==> src/rtl/led_step_pkg.sv <==
// Shared pattern-mode and shift-direction encodings for the LED step sequencer.
package led_step_pkg;

  typedef enum logic [1:0] {
    MODE_RING   = 2'd0,
    MODE_BOUNCE = 2'd1,
    MODE_COUNT  = 2'd2,
    MODE_HOLD   = 2'd3
  } mode_e;

  typedef enum logic {
    DIR_LEFT  = 1'b0,
    DIR_RIGHT = 1'b1
  } dir_e;

endpackage

==> src/rtl/led_step_sequencer_if.sv <==
// Control inputs and LED outputs of the step sequencer, bundled for the board top.
interface led_step_sequencer_if #(
  parameter int LED_WIDTH = 4
);
  logic                 tick_in;
  logic                 en;
  logic [1:0]           mode;
  logic [LED_WIDTH-1:0] led;
  logic                 step;

  modport master (
    output tick_in, en, mode,
    input  led, step
  );

  modport slave (
    input  tick_in, en, mode,
    output led, step
  );
endinterface

==> src/rtl/led_step_sequencer_rise_detect.sv <==
// Rising-edge detector for a level already synchronous to clk.
module rise_detect (
  input  logic clk,
  input  logic rst,
  input  logic in,
  output logic pulse
);
  logic tick_q;

  // Resetting to 1 keeps a level that is already high at release from counting as an edge.
  always_ff @(posedge clk) begin
    if (rst) tick_q <= 1'b1;
    else     tick_q <= in;
  end

  assign pulse = in & ~tick_q;
endmodule

==> src/rtl/led_step_sequencer.sv <==
// Prescales divider edges into pattern steps and drives ring/bounce/count/hold LED patterns.
module led_step_sequencer
  import led_step_pkg::*;
#(
  parameter int LED_WIDTH = 4,
  parameter int STEP_DIV  = 2,
  parameter int DIV_WIDTH = 4
) (
  input  logic                clk,
  input  logic                rst,
  led_step_sequencer_if.slave bus
);
  localparam logic [LED_WIDTH-1:0] LED_ONE  = {{(LED_WIDTH-1){1'b0}}, 1'b1};
  localparam logic [DIV_WIDTH-1:0] CNT_LAST = DIV_WIDTH'(STEP_DIV - 1);

  function automatic logic is_onehot(input logic [LED_WIDTH-1:0] v);
    return (v != '0) && ((v & (v - 1'b1)) == '0);
  endfunction

  logic                 tick_edge;
  logic [DIV_WIDTH-1:0] cnt_q, cnt_d;
  logic [LED_WIDTH-1:0] led_q, led_d;
  dir_e                 dir_q, dir_d;
  logic                 step_q, step_d;

  rise_detect u_rise (
    .clk   (clk),
    .rst   (rst),
    .in    (bus.tick_in),
    .pulse (tick_edge)
  );

  always_comb begin
    cnt_d  = cnt_q;
    led_d  = led_q;
    dir_d  = dir_q;
    step_d = 1'b0;
    if (tick_edge && bus.en) begin
      if (cnt_q == CNT_LAST) begin
        cnt_d  = '0;
        step_d = 1'b1;
        case (mode_e'(bus.mode))
          MODE_RING: begin
            if (!is_onehot(led_q)) begin
              led_d = LED_ONE;
              dir_d = DIR_LEFT;
            end else begin
              led_d = {led_q[LED_WIDTH-2:0], led_q[LED_WIDTH-1]};
            end
          end
          MODE_BOUNCE: begin
            // Turn around at an endpoint instead of shifting off it, so no endpoint repeats.
            if (!is_onehot(led_q)) begin
              led_d = LED_ONE;
              dir_d = DIR_LEFT;
            end else if (dir_q == DIR_LEFT) begin
              if (led_q[LED_WIDTH-1]) begin
                led_d = led_q >> 1;
                dir_d = DIR_RIGHT;
              end else begin
                led_d = led_q << 1;
              end
            end else begin
              if (led_q[0]) begin
                led_d = led_q << 1;
                dir_d = DIR_LEFT;
              end else begin
                led_d = led_q >> 1;
              end
            end
          end
          MODE_COUNT: led_d = led_q + 1'b1;
          default:    led_d = led_q;
        endcase
      end else begin
        cnt_d = cnt_q + 1'b1;
      end
    end
  end

  always_ff @(posedge clk) begin
    if (rst) begin
      cnt_q  <= '0;
      led_q  <= LED_ONE;
      dir_q  <= DIR_LEFT;
      step_q <= 1'b0;
    end else begin
      cnt_q  <= cnt_d;
      led_q  <= led_d;
      dir_q  <= dir_d;
      step_q <= step_d;
    end
  end

  assign bus.led  = led_q;
  assign bus.step = step_q;
endmodule
==> src/flat_wrapper.sv <==
// flat-port wrapper written by rule: the top's interface ports become plain ports
module led_step_sequencer_flat import led_step_pkg::*;
#(
  parameter int LED_WIDTH = 4,
  parameter int STEP_DIV  = 2,
  parameter int DIV_WIDTH = 4
)
  (clk, rst, bus_tick_in, bus_en, bus_mode, bus_led, bus_step);
  led_step_sequencer_if #(.LED_WIDTH(LED_WIDTH)) bus_i ();
  input  logic clk;
  input  logic rst;
  input wire logic [$bits(bus_i.tick_in)-1:0] bus_tick_in;
  input wire logic [$bits(bus_i.en)-1:0] bus_en;
  input wire logic [$bits(bus_i.mode)-1:0] bus_mode;
  output wire logic [$bits(bus_i.led)-1:0] bus_led;
  output wire logic [$bits(bus_i.step)-1:0] bus_step;
  assign bus_i.tick_in = bus_tick_in;
  assign bus_i.en = bus_en;
  assign bus_i.mode = bus_mode;
  assign bus_led = bus_i.led;
  assign bus_step = bus_i.step;
  led_step_sequencer #(.LED_WIDTH(LED_WIDTH), .STEP_DIV(STEP_DIV), .DIV_WIDTH(DIV_WIDTH)) u_core (.clk(clk), .rst(rst), .bus(bus_i));
endmodule
==> config.mk <==
export PLATFORM = asap7
export DESIGN_NAME = led_step_sequencer_flat
export DESIGN_NICKNAME = d
export VERILOG_FILES = /design/src/rtl/led_step_pkg.sv /design/src/rtl/led_step_sequencer_if.sv /design/src/rtl/led_step_sequencer_rise_detect.sv /design/src/rtl/led_step_sequencer.sv /design/src/flat_wrapper.sv
export SDC_FILE = /design/constraint.sdc
export NUM_CORES = 1
export LEC_CHECK = 0
export BUFFER_PORTS_ARGS = -buffer_cell BUFx2_ASAP7_75t_R
export CAP_MARGIN = 20
export CORE_MARGIN = 0.5
export CORE_UTILIZATION = 60
export CORNER = TC
export CTS_BUF_LIST = BUFx16f_ASAP7_75t_R
export DETAILED_ROUTE_END_ITERATION = 7
export PLACE_DENSITY = 0.86
export SLEW_MARGIN = 30
export SYNTH_ARGS = -nofsm -noshare
export SYNTH_HDL_FRONTEND = slang
export SYNTH_HIERARCHICAL = 1
export SYNTH_MINIMUM_KEEP_SIZE = 0
export SYNTH_SLANG_ARGS = --single-unit
==> constraint.sdc <==
# times in ps, capacitances in fF
create_clock -name clk -period 648 [get_ports clk]
set_input_delay 32.4 -clock clk [delete_from_list [all_inputs] [get_ports clk]]
set_output_delay 32.4 -clock clk [all_outputs]
set_load 5 [all_outputs]
Yosys cells after proc, flatten, opt, wreduce, memory -nomap -nowiden
Index checks and enable logic that the tools add are counted.
{"block": "classes", "add_sub_neg": 3, "n_eq_ne": 4, "mux": 14, "bitwise": 4, "reduce_logical": 10}
{"cell": "$mux W4", "count": 6}
{"cell": "$pmux W4 S3", "count": 1}
{"cell": "$add A4 B1 Y4 const B", "count": 2}
{"cell": "$mux W1", "count": 6}
{"cell": "$and A4 B4 Y4", "count": 1}
{"cell": "$eq A4 B1 Y1 const B", "count": 1}
{"cell": "$logic_not A4 Y1", "count": 1}
{"cell": "$reduce_and A4 Y1", "count": 1}
{"cell": "$reduce_bool A4 Y1", "count": 1}
{"cell": "$sub A4 B1 Y4 const B", "count": 1}
{"cell": "$reduce_and A3 Y1", "count": 1}
{"cell": "$reduce_bool A3 Y1", "count": 1}
{"cell": "$eq A2 B1 Y1 const B", "count": 1}
{"cell": "$eq A2 B2 Y1 const B", "count": 1}
{"cell": "$logic_and A1 B1 Y1", "count": 2}
{"cell": "$logic_not A2 Y1", "count": 1}
{"cell": "$ne A2 B2 Y1 const B", "count": 1}
{"cell": "$not A1 Y1", "count": 2}
{"cell": "$pmux W1 S2", "count": 1}
{"cell": "$reduce_bool A2 Y1", "count": 1}
{"cell": "$reduce_or A2 Y1", "count": 1}
{"cell": "$and A1 B1 Y1", "count": 1}
{"block": "word_totals", "regBits": 11, "in_bits": 6, "word_cells": 40}

Logic depth before layout (Yosys ltp)
Gate-level depths: netlist of the first run.
{"block": "logic_depth", "ltp_word": 6, "ltp_mapped": 6, "ltp_nobuf": 6}

Cells and area by module
Netlist of the first run, hierarchy kept.
{"mod": "led_step_sequencer", "instances": 1, "cells_per_inst": 93, "area_per_inst_um2": 11.168, "seq_area_each_um2": 2.916}
{"mod": "rise_detect", "instances": 1, "cells_per_inst": 3, "area_per_inst_um2": 0.554, "seq_area_each_um2": 0.292}

Worst setup path after synthesis of the first run
OpenSTA, ideal clock, no wires.
{"block": "synth_timing", "path_kind": "reg2reg", "from": "register u_core.u_rise.tick_q", "to": "register u_core.led_q[1] (netlist: u_core/bus.led[1])", "setup_ps": 21.0, "arrival_ps": 213.1, "required_time_ps": 627.0, "setup_slack_ps": 413.9, "path_stages_with_launch": 7, "n_path_buf": 0, "period_less_slack_ps": 234.1, "path_cell_list": "DFFHQNx1 > AND2x2 > NAND2x1 > OR4x1 > AO21x1 > OR4x1 > AOI21x1"}
{"block": "synth_via", "elab_chain_len": 4}
{"item": "start, declared", "line_no": "led_step_sequencer_rise_detect.sv:8", "text": "logic tick_q;"}
{"item": "start signal, assigned", "line_no": "led_step_sequencer_rise_detect.sv:13", "text": "else tick_q <= in;"}
{"item": "$not A1 Y1", "line_no": "led_step_sequencer_rise_detect.sv:16", "text": "assign pulse = in & ~tick_q;"}
{"item": "$and A1 B1 Y1", "line_no": "led_step_sequencer_rise_detect.sv:16"}
{"item": "net u_core.tick_edge", "line_no": "led_step_sequencer.sv:20", "text": "logic tick_edge;"}
{"item": "$logic_and A1 B1 Y1", "line_no": "led_step_sequencer.sv:38", "text": "if (tick_edge && bus.en) begin"}
{"item": "$reduce_and A3 Y1 (no line)"}
{"item": "end signal, assigned", "line_no": "led_step_sequencer.sv:89", "text": "led_q <= led_d;"}
{"item": "end, declared", "line_no": "led_step_sequencer.sv:22", "text": "logic [LED_WIDTH-1:0] led_q, led_d;"}
The timed path passes the listed nets, and every way through them passes these cells.
A chain may end at the register's enable or synchronous reset.

Worst setup path in the final report of the first run
{"block": "layout_timing", "from": "register u_core.led_q[1] (netlist: u_core/bus.led[1])", "to": "register u_core.led_q[1] (netlist: u_core/bus.led[1])"}
{"block": "layout_via", "elab_chain_len": 6, "word_cells_on_any_way": 9, "classes_between": "add/sub: 2; mux: 3; bitwise: 1; reduce/logical: 3"}
{"item": "$sub A4 B1 Y4", "line_no": "led_step_sequencer.sv:17", "text": "return (v != '0) && ((v & (v - 1'b1)) == '0);"}
{"item": "$and A4 B4 Y4", "line_no": "led_step_sequencer.sv:17"}
{"item": "$logic_not A4 Y1", "line_no": "led_step_sequencer.sv:17"}
{"item": "$logic_and A1 B1 Y1", "line_no": "led_step_sequencer.sv:17"}
{"item": "$mux W4, on equally long branches", "line_no": "led_step_sequencer.sv:53, led_step_sequencer.sv:44"}
{"item": "$pmux W4 S3 (*)", "line_no": "led_step_sequencer.sv:42", "text": "case (mode_e'(bus.mode))"}
Every way passes the cells marked *; elsewhere a longest branch is shown, timed or not.

==> flow_summary.ini, run 1 <==
[logic_synthesis]
ys_types = 32
avgSynthCellArea_um2 = 0.1221
yosysWarnings = 34
ys_ff_latch = 11
synth_top_cell_by_area = DFFHQNx1
netlist_top_cells_area = DFFHQNx1 27%, OA21x2 9.6%, NAND2x1 5.2%
yosys.area_share.simple_pct = 30.22
synth-xor-area-share_pct = 5.597
yosys.area_share.adder_pct = 0
netlist_area_um2 = 11.72
synth_comb_area_leader = simple AND/OR/NAND/NOR gates
yosysSeqAreaShare_pct = 27.36
synth_cells = 96
synth_compound_area_share_pct = 26.99
syn_nets = 102
synth_top_area_share_pct = 27.36

[global_routing]
grt_pass1_wl_um = 344
grt_pass1_vias = 823
grt-ovfl-total = 0
grt_max_degree = 15
track_usage_pct = 9.735

[place]
place.gp.congestion = 0.5126
pre_cts_slack_ps = 399.7
place_hpwl_um = 147.6
place_area_um2 = 12.82
port_buffers = 10
place_inst = 132

[pwr]
p_int_uw = 54.63
p_leak_nw = 13.80
switchingPower_uw = 12.38
p_sw_share_pct = 18.47
pwr-share-comb_pct = 6.3
powerDensity_nw_per_um2 = 4849
p_clk_share_pct = 62.6
pwr-share-seq_pct = 31.0
peakVddDrop_mv = 2.042

[timing]
setup_viol = 0
rsz0062_at_grt = false
hold_viol_final = 0
fin_ws_ps = 400.9
maxSlewViolCount = 0
finalCritPeriodShare_pct = 38.13
fin_worst_skew_ps = 1.042
max_slew_margin_pct = 69.06
fmax_mhz = 4047
totalNegativeSetupSlack_ps = 0
min_period_ps = 247.1
worst_slew_pin_slew_ps = 99.02

[route]
antenna_left = 0
drt-initial-drc-count = 20
num_vias = 905
totalWireLength_um = 207
wire_per_inst_um = 1.522
drc = 0
drt-vias-per-instance = 6.654
drtPass1Iterations = 2

[final_layout]
n_antenna_cell = 0
layout.nets = 111
stdcell_area_um2 = 13.82
fin_cells = 136
utilization_pct = 73.15
drive_gt1_share_pct = 40.38
layout_common_cells = 11 x OA21x2, 11 x DFFHQNx1, 10 x BUFx2, 9 x INVx1, 7 x NAND2x1
synthToLayoutAreaGrowth_pct = 17.91

[clock_network]
postCtsSetupBuffers = 0
cts-resized-gates = 0
h-tree-depth = 1
cts_buffer_depth = 2
clockRootBuffer = BUFx16f
cts.sinks = 11
hold_buffers = 0
cts_made_buffers = 3
clkTransAtPathRegs_ps = 8
clk_latency_ps = 35
cts_tree = built

[floorplanning]
row_count = 16
fp.coreArea_um2 = 18.90
die_y_um = 5.420
dieWidth_um = 5.420
initial_core_util_pct = 62.03
dieArea_um2 = 29.38
boundaryPins = 11

[flow_run]
max_cap_violations = 0

[critical_path]
required_ps = 669
startpoint_type = register
worstPathMaxFanout = 11
r2r_setup_slack_ps = 401
arrival_ps = 268
path_class = reg -> reg
endpoint_kind = register

[run_status]
outcome = finished, final reports clean

[hold_path]
hp-class = in -> reg
[synth_stat cells (all sizes together)]
master / n
AND5: 1
AO33: 1
XNOR2: 2
OR2: 2
AND3: 3
OA211: 2
OAI21: 2
DFFHQN: 11
AOI221: 1
AND2: 4
NOR2: 4
AOI21: 3
XOR2: 2
OR3: 3
NOR3: 1
OA21: 11
AO21: 6
INV: 11
AND4: 6
NAND2: 7
OR4: 5
BUF: 6
AOI211: 2
[through the flow]
stage                     hold WS [ps]  power, mW
after floorplan                  44.79    0.02431
final                            23.60    0.06702
after global placement           59.55    0.02533
after detailed placement         59.76    0.02536
after global routing             23.83    0.06835
after CTS                        23.06    0.06704
[metal layers]
layer  track usage (%)  share of wire, %  vias to the layer above  wire length [um]
M4               3.167               5.8                       11                12
M5               4.368               3.4                        0                 7
M6                   0                 0                        0                 0
M3               20.05                53                       47               109
M7                   0                 0                        -                 0
M2               19.83                37                      493                77
M1                   -                 -                      354                 -
[cell families (layout without fill, tap and decap cells)]
family / Yosys count / after routing
compound gates: 28 / 28
xor+xnor: 4 / 4
buf+inv: 17 / 25
flops: 11 / 11
simple gates: 36 / 36
[state kept, by name (all words and copies together) (netlist names)]
register              count
u_core/dir_q              1
u_core/bus.step           1
u_core/u_rise/tick_q      1
u_core/bus.led            4
u_core/cnt_q              4
[power groups by stage]
stage	Sequential [mW]	Clock, mW	Combinational [mW]
after global placement	0.0212	0	0.00416
after floorplan	0.0211	0	0.00320
after global routing	0.0208	0.0431	0.00442
after CTS	0.0208	0.0420	0.00422
after detailed placement	0.0212	0	0.00419
final	0.0208	0.0420	0.00425
[worst max-delay path, cell delays in order (launching register included)]
cell and delay (ps):
DFFHQNx1 87, XOR2x1 33, AND3x1 29, NOR3x1 26
OR4x1 45, AOI21x1 13
[worst paths after layout]
check | startpoint | to | cells past startpoint
worst max-delay path | u_core/bus.led[1]$_SDFFE_PP0P_ | u_core/bus.led[1]$_SDFFE_PP0P_ | 5
worst min-delay path | rst | u_core/bus.led[1]$_SDFFE_PP0P_ | 2
worst max register to register | u_core/bus.led[1]$_SDFFE_PP0P_ | u_core/bus.led[1]$_SDFFE_PP0P_ | 5
worst min register to register | u_core/cnt_q[2]$_SDFFE_PP0P_ | u_core/cnt_q[2]$_SDFFE_PP0P_ | 2
[final cells by class]
cell class	count	area [um^2]
inverters	11	0.5832
clock buffers	3	0.9623
well taps	32	0.9331
fillers	109	5.074
clock inverters	1	0.04374
flip-flops and latches	11	3.208
multi-input cells	68	7.363
repair buffers	10	0.7290
No activity file was read; power rests on OpenSTA's default activity.
==> run 2, diff against run 1 <==
Settings changed: ABC_AREA set to 1, CORE_UTILIZATION 60 to 52, PLACE_DENSITY 0.86 to 0.8.
Clock period 648 ps to 220 ps, I/O delays scaled along.
==> run 2 against run 1 <==
  * Fmax increased by 24%
  * Synthesized area increased by 7.2%
  * Sequential cell count unchanged
  * Setup slack got worse by 380 ps
  * Clock power increased to 2.9 times the previous value
  * Cell area increased by 12%
  * Die area increased by 19%
  * Combinational power increased to 3.3 times the previous value
  * Register-to-register slack got worse by 380 ps
  * Total power increased to 3.0 times the previous value
  * Cell count increased by 13%
  * First-iteration DRC count decreased by 90%
  * Critical endpoint is now u_core/bus.led[3]$_SDFFE_PP0P_
  * Largest cell class unchanged
==> flow_summary.ini, run 2 <==
[global_routing]
track_usage_pct = 8.360
grt.busiest_layer = M3
grt_pass1_wl_um = 357
grt-ovfl-total = 0
grt_util_m3_pct = 17.69
grt_pass1_vias = 878
use_m2_pct = 16.49
grt_max_degree = 8
m4_usage_pct = 2.570

[clock_network]
cts_tree = built
clkTransAtPathRegs_ps = 8
cts_made_buffers = 3
clockRootBuffer = BUFx16f
postCtsSetupBuffers = 0
cts-resized-gates = 0
clk_latency_ps = 35
cts_buffer_depth = 2
cts.sinks = 11
h-tree-depth = 1

[timing]
totalNegativeSetupSlack_ps = 0
max_slew_margin_pct = 79.10
hold_viol_final = 0
min_period_ps = 200.0
fmax_mhz = 4999
fin_worst_skew_ps = 1.083
maxSlewViolCount = 0
worst_slew_pin_slew_ps = 66.88
setup_viol = 0
finalCritPeriodShare_pct = 90.92
rsz0062_at_grt = false

[pwr]
switchingPower_uw = 37.95
powerDensity_nw_per_um2 = 12780
peakVddDrop_mv = 5.798
p_sw_share_pct = 19.10
p_int_uw = 160.7
pwr-share-comb_pct = 7.1
p_leak_nw = 16.11
p_clk_share_pct = 62.1
pwr-share-seq_pct = 30.8
p_total_uw = 198.7

[floorplanning]
dieWidth_um = 5.916
row_count = 18
fp.coreArea_um2 = 23.62
dieArea_um2 = 35.00
initial_core_util_pct = 53.21
boundaryPins = 11
die_y_um = 5.916

[logic_synthesis]
yosys-top-cells-count = 11 x DFFHQNx1, 10 x INVx1, 9 x NAND2x1, 7 x AND3x1, 7 x OAI21x1
synth_compound_area_share_pct = 21.00
synth_top_cell_by_area = DFFHQNx1
syn_nets = 106
netlist_area_um2 = 12.57
yosys.area_share.adder_pct = 0
synth_cells = 100
avgSynthCellArea_um2 = 0.1257
synth_top_area_share_pct = 25.52
ys.flop_type = DFFHQNx1
yosys.area_share.simple_pct = 39.10
synth_comb_area_leader = simple AND/OR/NAND/NOR gates
yosysMostFrequentCell = DFFHQNx1
synth-xor-area-share_pct = 3.944
ys_ff_latch = 11
netlist_top_cells_area = DFFHQNx1 26%, OAI21x1 6.5%, NAND2x1 6.3%
async_flop_share_pct = 0
ys_types = 32
yosysWarnings = 34
yosysSeqAreaShare_pct = 25.52

[place]
place_hpwl_um = 166.4
place.gp.congestion = 0.4768
port_buffers = 10

[critical_path]
slowest_delay_ps = 76
arrival_ps = 221
r2r-end = u_core/bus.led[3]$_SDFFE_PP0P_
r2r_setup_slack_ps = 20
crit_slowest_cell = DFFHQNx1
path_class = reg -> reg
required_ps = 241
startpoint_type = register
crit_path_cell_trace = NOR2x1 -> NAND2x1 -> XOR2x2 -> OA21x2 -> AOI21x1
endpoint_kind = register
worstPathMaxFanout = 5
r2r-start = u_core/bus.led[0]$_SDFFE_PP1P_
r2r_cells = 5

[route]
num_vias = 868
drtPass1Iterations = 2
antenna_left = 0
drt-initial-drc-count = 2
drt-vias-per-instance = 5.673
drc = 0
totalWireLength_um = 201
wire_per_inst_um = 1.314

[final_layout]
fillers = 125
layout_common_cells = 11 x INVx1, 11 x BUFx2, 11 x DFFHQNx1, 9 x NAND2x1
layout.nets = 124
n_antenna_cell = 0
drive_gt1_share_pct = 41.88
synthToLayoutAreaGrowth_pct = 23.67

[hold_path]
holdPathEnd = u_core/u_rise/tick_q$_SDFF_PP1_
hp-class = in -> reg
hold_depth = 3
min_from = rst

[flow_run]
max_cap_violations = 0

[run_status]
outcome = finished, final reports clean
## run 2: layer usage
layer | routed length [um] | up-vias
M7 | 0 | -
M6 | 0 | 0
M5 | 8 | 0
M4 | 12 | 10
M3 | 111 | 39
M2 | 69 | 466
M1 | - | 353
## run 2: logic make-up after synthesis
kind of cell	after synthesis
simple gates	41
xor+xnor	3
compound gates	24
flops	11
buf+inv	21
## run 2: worst max path at each step
stage	cells after the start	to	start	slack, ps
6_report	5	u_core/bus.led[3]$_SDFFE_PP0P_	u_core/bus.led[0]$_SDFFE_PP1P_	20
5_1_grt	7	u_core/bus.led[0]$_SDFFE_PP1P_	u_core/bus.led[0]$_SDFFE_PP1P_	12
4_1_cts	5	u_core/bus.led[3]$_SDFFE_PP0P_	u_core/bus.led[0]$_SDFFE_PP1P_	17
3_5_place_dp	5	u_core/bus.led[3]$_SDFFE_PP0P_	u_core/bus.led[0]$_SDFFE_PP1P_	14
3_3_place_gp	5	u_core/bus.led[3]$_SDFFE_PP0P_	u_core/bus.led[0]$_SDFFE_PP1P_	18
2_1_floorplan	5	u_core/dir_q$_SDFFE_PP0P_	u_core/bus.led[3]$_SDFFE_PP0P_	12
## run 2: repair_timing
action | in CTS | in global routing
setup endpoints to repair | 0 | 0
hold buffers | 1 | 0
endpoints found under the hold margin | 1 | 0
## run 2: area by class of cell
type | count | area (um^2) | area share (%)
multi-input cells | 68 | 8.048 | 51.78
repair buffers | 14 | 1.064 | 6.848
flip-flops and latches | 11 | 3.208 | 20.64
inverters | 20 | 1.166 | 7.505
well taps | 36 | 1.050 | 6.754
clock buffers | 3 | 0.9623 | 6.191
clock inverters | 1 | 0.04374 | 0.2814
## run 2: metrics by stage
step	cells	hold slack [ps]	setup slack (ps)	instance area, um^2	util (%)
2_1_floorplan	100	12.52	11.90	12.57	-
3_3_place_gp	148	33.90	17.87	14.46	61.23
3_5_place_dp	148	34.59	14.49	14.46	61.23
4_1_cts	153	9.428	17.39	15.54	65.80
5_1_grt	153	10.38	11.58	15.54	65.80
6_report	153	9.415	19.98	15.54	65.80
## run 2: critical path, delay by kind of cell, from the launching register on
family | cells | cell delay [ps]
xor+xnor | 1 | 30
simple gates | 2 | 44
compound gates | 2 | 35
flops | 1 | 76
## run 2: power by group through the flow
stage | Clock [mW] | Sequential (mW) | Combinational [mW]
detailed placement | 0 | 0.0623 | 0.0137
CTS | 0.124 | 0.0612 | 0.0141
global route | 0.126 | 0.0612 | 0.0147
finish | 0.123 | 0.0612 | 0.0141
floorplan | 0 | 0.0624 | 0.00896
global placement | 0 | 0.0623 | 0.0136
==> run 3, diff against run 2 <==
--- a/config.mk
+++ b/config.mk
@@ -8,2 +8,3 @@
 export ABC_AREA = 1
+export ABC_CLOCK_PERIOD_IN_PS = 220
 export BUFFER_PORTS_ARGS = -buffer_cell BUFx2_ASAP7_75t_R
==> constraint.sdc (replaced) <==
# times in ps, capacitances in fF
create_clock -name clk -period 220 [get_ports clk]
set_input_delay 0 -clock clk [delete_from_list [all_inputs] [get_ports clk]]
set_output_delay 0 -clock clk [all_outputs]
set_load 5 [all_outputs]
==> run 3 against run 2 <==
  * Register-to-register slack about the same
  * Die area unchanged
  * Critical path depth unchanged
  * Via count increased by 0.23%
  * Global-route usage about the same
==> flow_summary.ini, run 3 (synthesis gave the netlist of run 2 again) <==
[hold_path]
hp-class = in -> reg
holdPathEnd = u_core/bus.led[3]$_SDFFE_PP0P_
min_from = rst
hold_depth = 3

[timing]
rsz0062_at_grt = false
maxSlewViolCount = 0
hold_viol_final = 0
max_slew_margin_pct = 79.10
fmax_mhz = 4993
min_period_ps = 200.3
worst_slew_pin_slew_ps = 66.86
finalCritPeriodShare_pct = 91.05
setup_viol = 0
fin_worst_skew_ps = 1.084
totalNegativeSetupSlack_ps = 0
fin_ws_ps = 19.70

[final_layout]
final_common_cell = BUFx2
n_antenna_cell = 0
stdcell_area_um2 = 15.62
fillers = 127
layout.nets = 125
synthToLayoutAreaGrowth_pct = 24.25
layout_common_cells = 12 x BUFx2, 11 x INVx1, 11 x DFFHQNx1, 9 x NAND2x1
drive_gt1_share_pct = 42.37

[clock_network]
cts_tree = built
cts_buffer_depth = 2
cts-resized-gates = 0
h-tree-depth = 1
clockRootBuffer = BUFx16f
cts_made_buffers = 3
clk_latency_ps = 35
clkTransAtPathRegs_ps = 8
cts.sinks = 11

[pwr]
p_total_uw = 199.0
pwr-share-seq_pct = 30.8
p_clk_share_pct = 62.0
pwr-share-comb_pct = 7.2
powerDensity_nw_per_um2 = 12740
p_sw_share_pct = 19.12
switchingPower_uw = 38.04
p_leak_nw = 16.20
p_int_uw = 160.9
peakVddDrop_mv = 5.798

[critical_path]
slowest_delay_ps = 74
worstPathMaxFanout = 5
crit_slowest_cell = DFFHQNx1
crit_path_cell_trace = XNOR2x1 -> NAND2x1 -> AND2x4 -> OAI21x1 -> AOI21x1
arrival_ps = 220
crit_family = flip-flops
r2r-end = u_core/bus.led[1]$_SDFFE_PP0P_
r2r_setup_slack_ps = 20
r2r-start = u_core/bus.led[0]$_SDFFE_PP1P_
crit_buf_inv = 0
endpoint_kind = register
r2r_cells = 5
required_ps = 240
startpoint_type = register
path_class = reg -> reg

[route]
drt-vias-per-instance = 5.649
antenna_left = 0
num_vias = 870
drc = 0
drtPass1Iterations = 2
wire_per_inst_um = 1.299
totalWireLength_um = 200
drt-initial-drc-count = 2

[place]
place.gp.congestion = 0.4768
place_area_um2 = 14.46
port_buffers = 10
pre_cts_slack_ps = 14.49
place_hpwl_um = 166.4

[floorplanning]
dieWidth_um = 5.916
initial_core_util_pct = 53.21
die_y_um = 5.916
fp.coreArea_um2 = 23.62
row_count = 18
boundaryPins = 11
dieArea_um2 = 35.00

[flow_run]
max_cap_violations = 0

[global_routing]
track_usage_pct = 8.382
grt_pass1_wl_um = 359
use_m2_pct = 16.61
grt.busiest_layer = M3
grt_util_m3_pct = 17.69
grt-ovfl-total = 0
m4_usage_pct = 2.570
grt_max_degree = 8
grt_pass1_vias = 884

[run_status]
outcome = finished, final reports clean
==> run 3: through the flow <==
step | hold WS [ps] | util, % | cells
floorplan | 1.523 | - | 100
global placement | 22.90 | 61.23 | 148
detailed placement | 23.59 | 61.23 | 148
CTS | 2.605 | 66.11 | 154
global route | 4.835 | 66.11 | 154
finish | 2.221 | 66.11 | 154
==> run 3: worst max path at each step <==
stage	from	to	slack [ps]	depth (start not counted)
after floorplan	u_core/bus.led[3]$_SDFFE_PP0P_	u_core/dir_q$_SDFFE_PP0P_	12	5
after global routing	u_core/bus.led[0]$_SDFFE_PP1P_	u_core/bus.led[0]$_SDFFE_PP1P_	12	7
final	u_core/bus.led[0]$_SDFFE_PP1P_	u_core/bus.led[1]$_SDFFE_PP0P_	20	5
after CTS	u_core/bus.led[0]$_SDFFE_PP1P_	u_core/bus.led[3]$_SDFFE_PP0P_	17	5
after global placement	u_core/bus.led[0]$_SDFFE_PP1P_	u_core/bus.led[3]$_SDFFE_PP0P_	18	5
after detailed placement	u_core/bus.led[0]$_SDFFE_PP1P_	u_core/bus.led[3]$_SDFFE_PP0P_	14	5
==> run 3: cell type report <==
class,count,area [um^2],share of cell area [%]
Clock inverter,1,0.04374,0.2801
Inverter,20,1.166,7.470
Tap cell,36,1.050,6.723
Sequential cell,11,3.208,20.54
Timing Repair Buffer,15,1.137,7.283
Multi-Input combinational cell,68,8.048,51.54
Clock buffer,3,0.9623,6.162
==> run 3: per-layer routing <==
metal / wire, um / vias up
M1: - / 355
M2: 69 / 466
M3: 110 / 39
M4: 12 / 10
M5: 8 / 0
M6: 0 / 0
M7: 0 / -
==> run 3: power groups by stage <==
stage,Combinational [mW],Clock (mW),Sequential [mW]
2_1_floorplan,0.00896,0,0.0624
3_5_place_dp,0.0137,0,0.0623
5_1_grt,0.0150,0.126,0.0612
3_3_place_gp,0.0136,0,0.0623
4_1_cts,0.0144,0.124,0.0612
6_report,0.0144,0.123,0.0612
==> run 3: repair_timing <==
item | 4_1_cts | 5_1_grt
setup buffers | 0 | 0
endpoints found under the setup margin | 0 | 0
endpoints found under the hold margin | 1 | 0
hold buffers | 2 | 0
==> run 3: worst min-delay path: cells and delay by family <==
family	cells	cell delay, ps
buffers and inverters	1	22
AO/OA/AOI/OAI	2	26
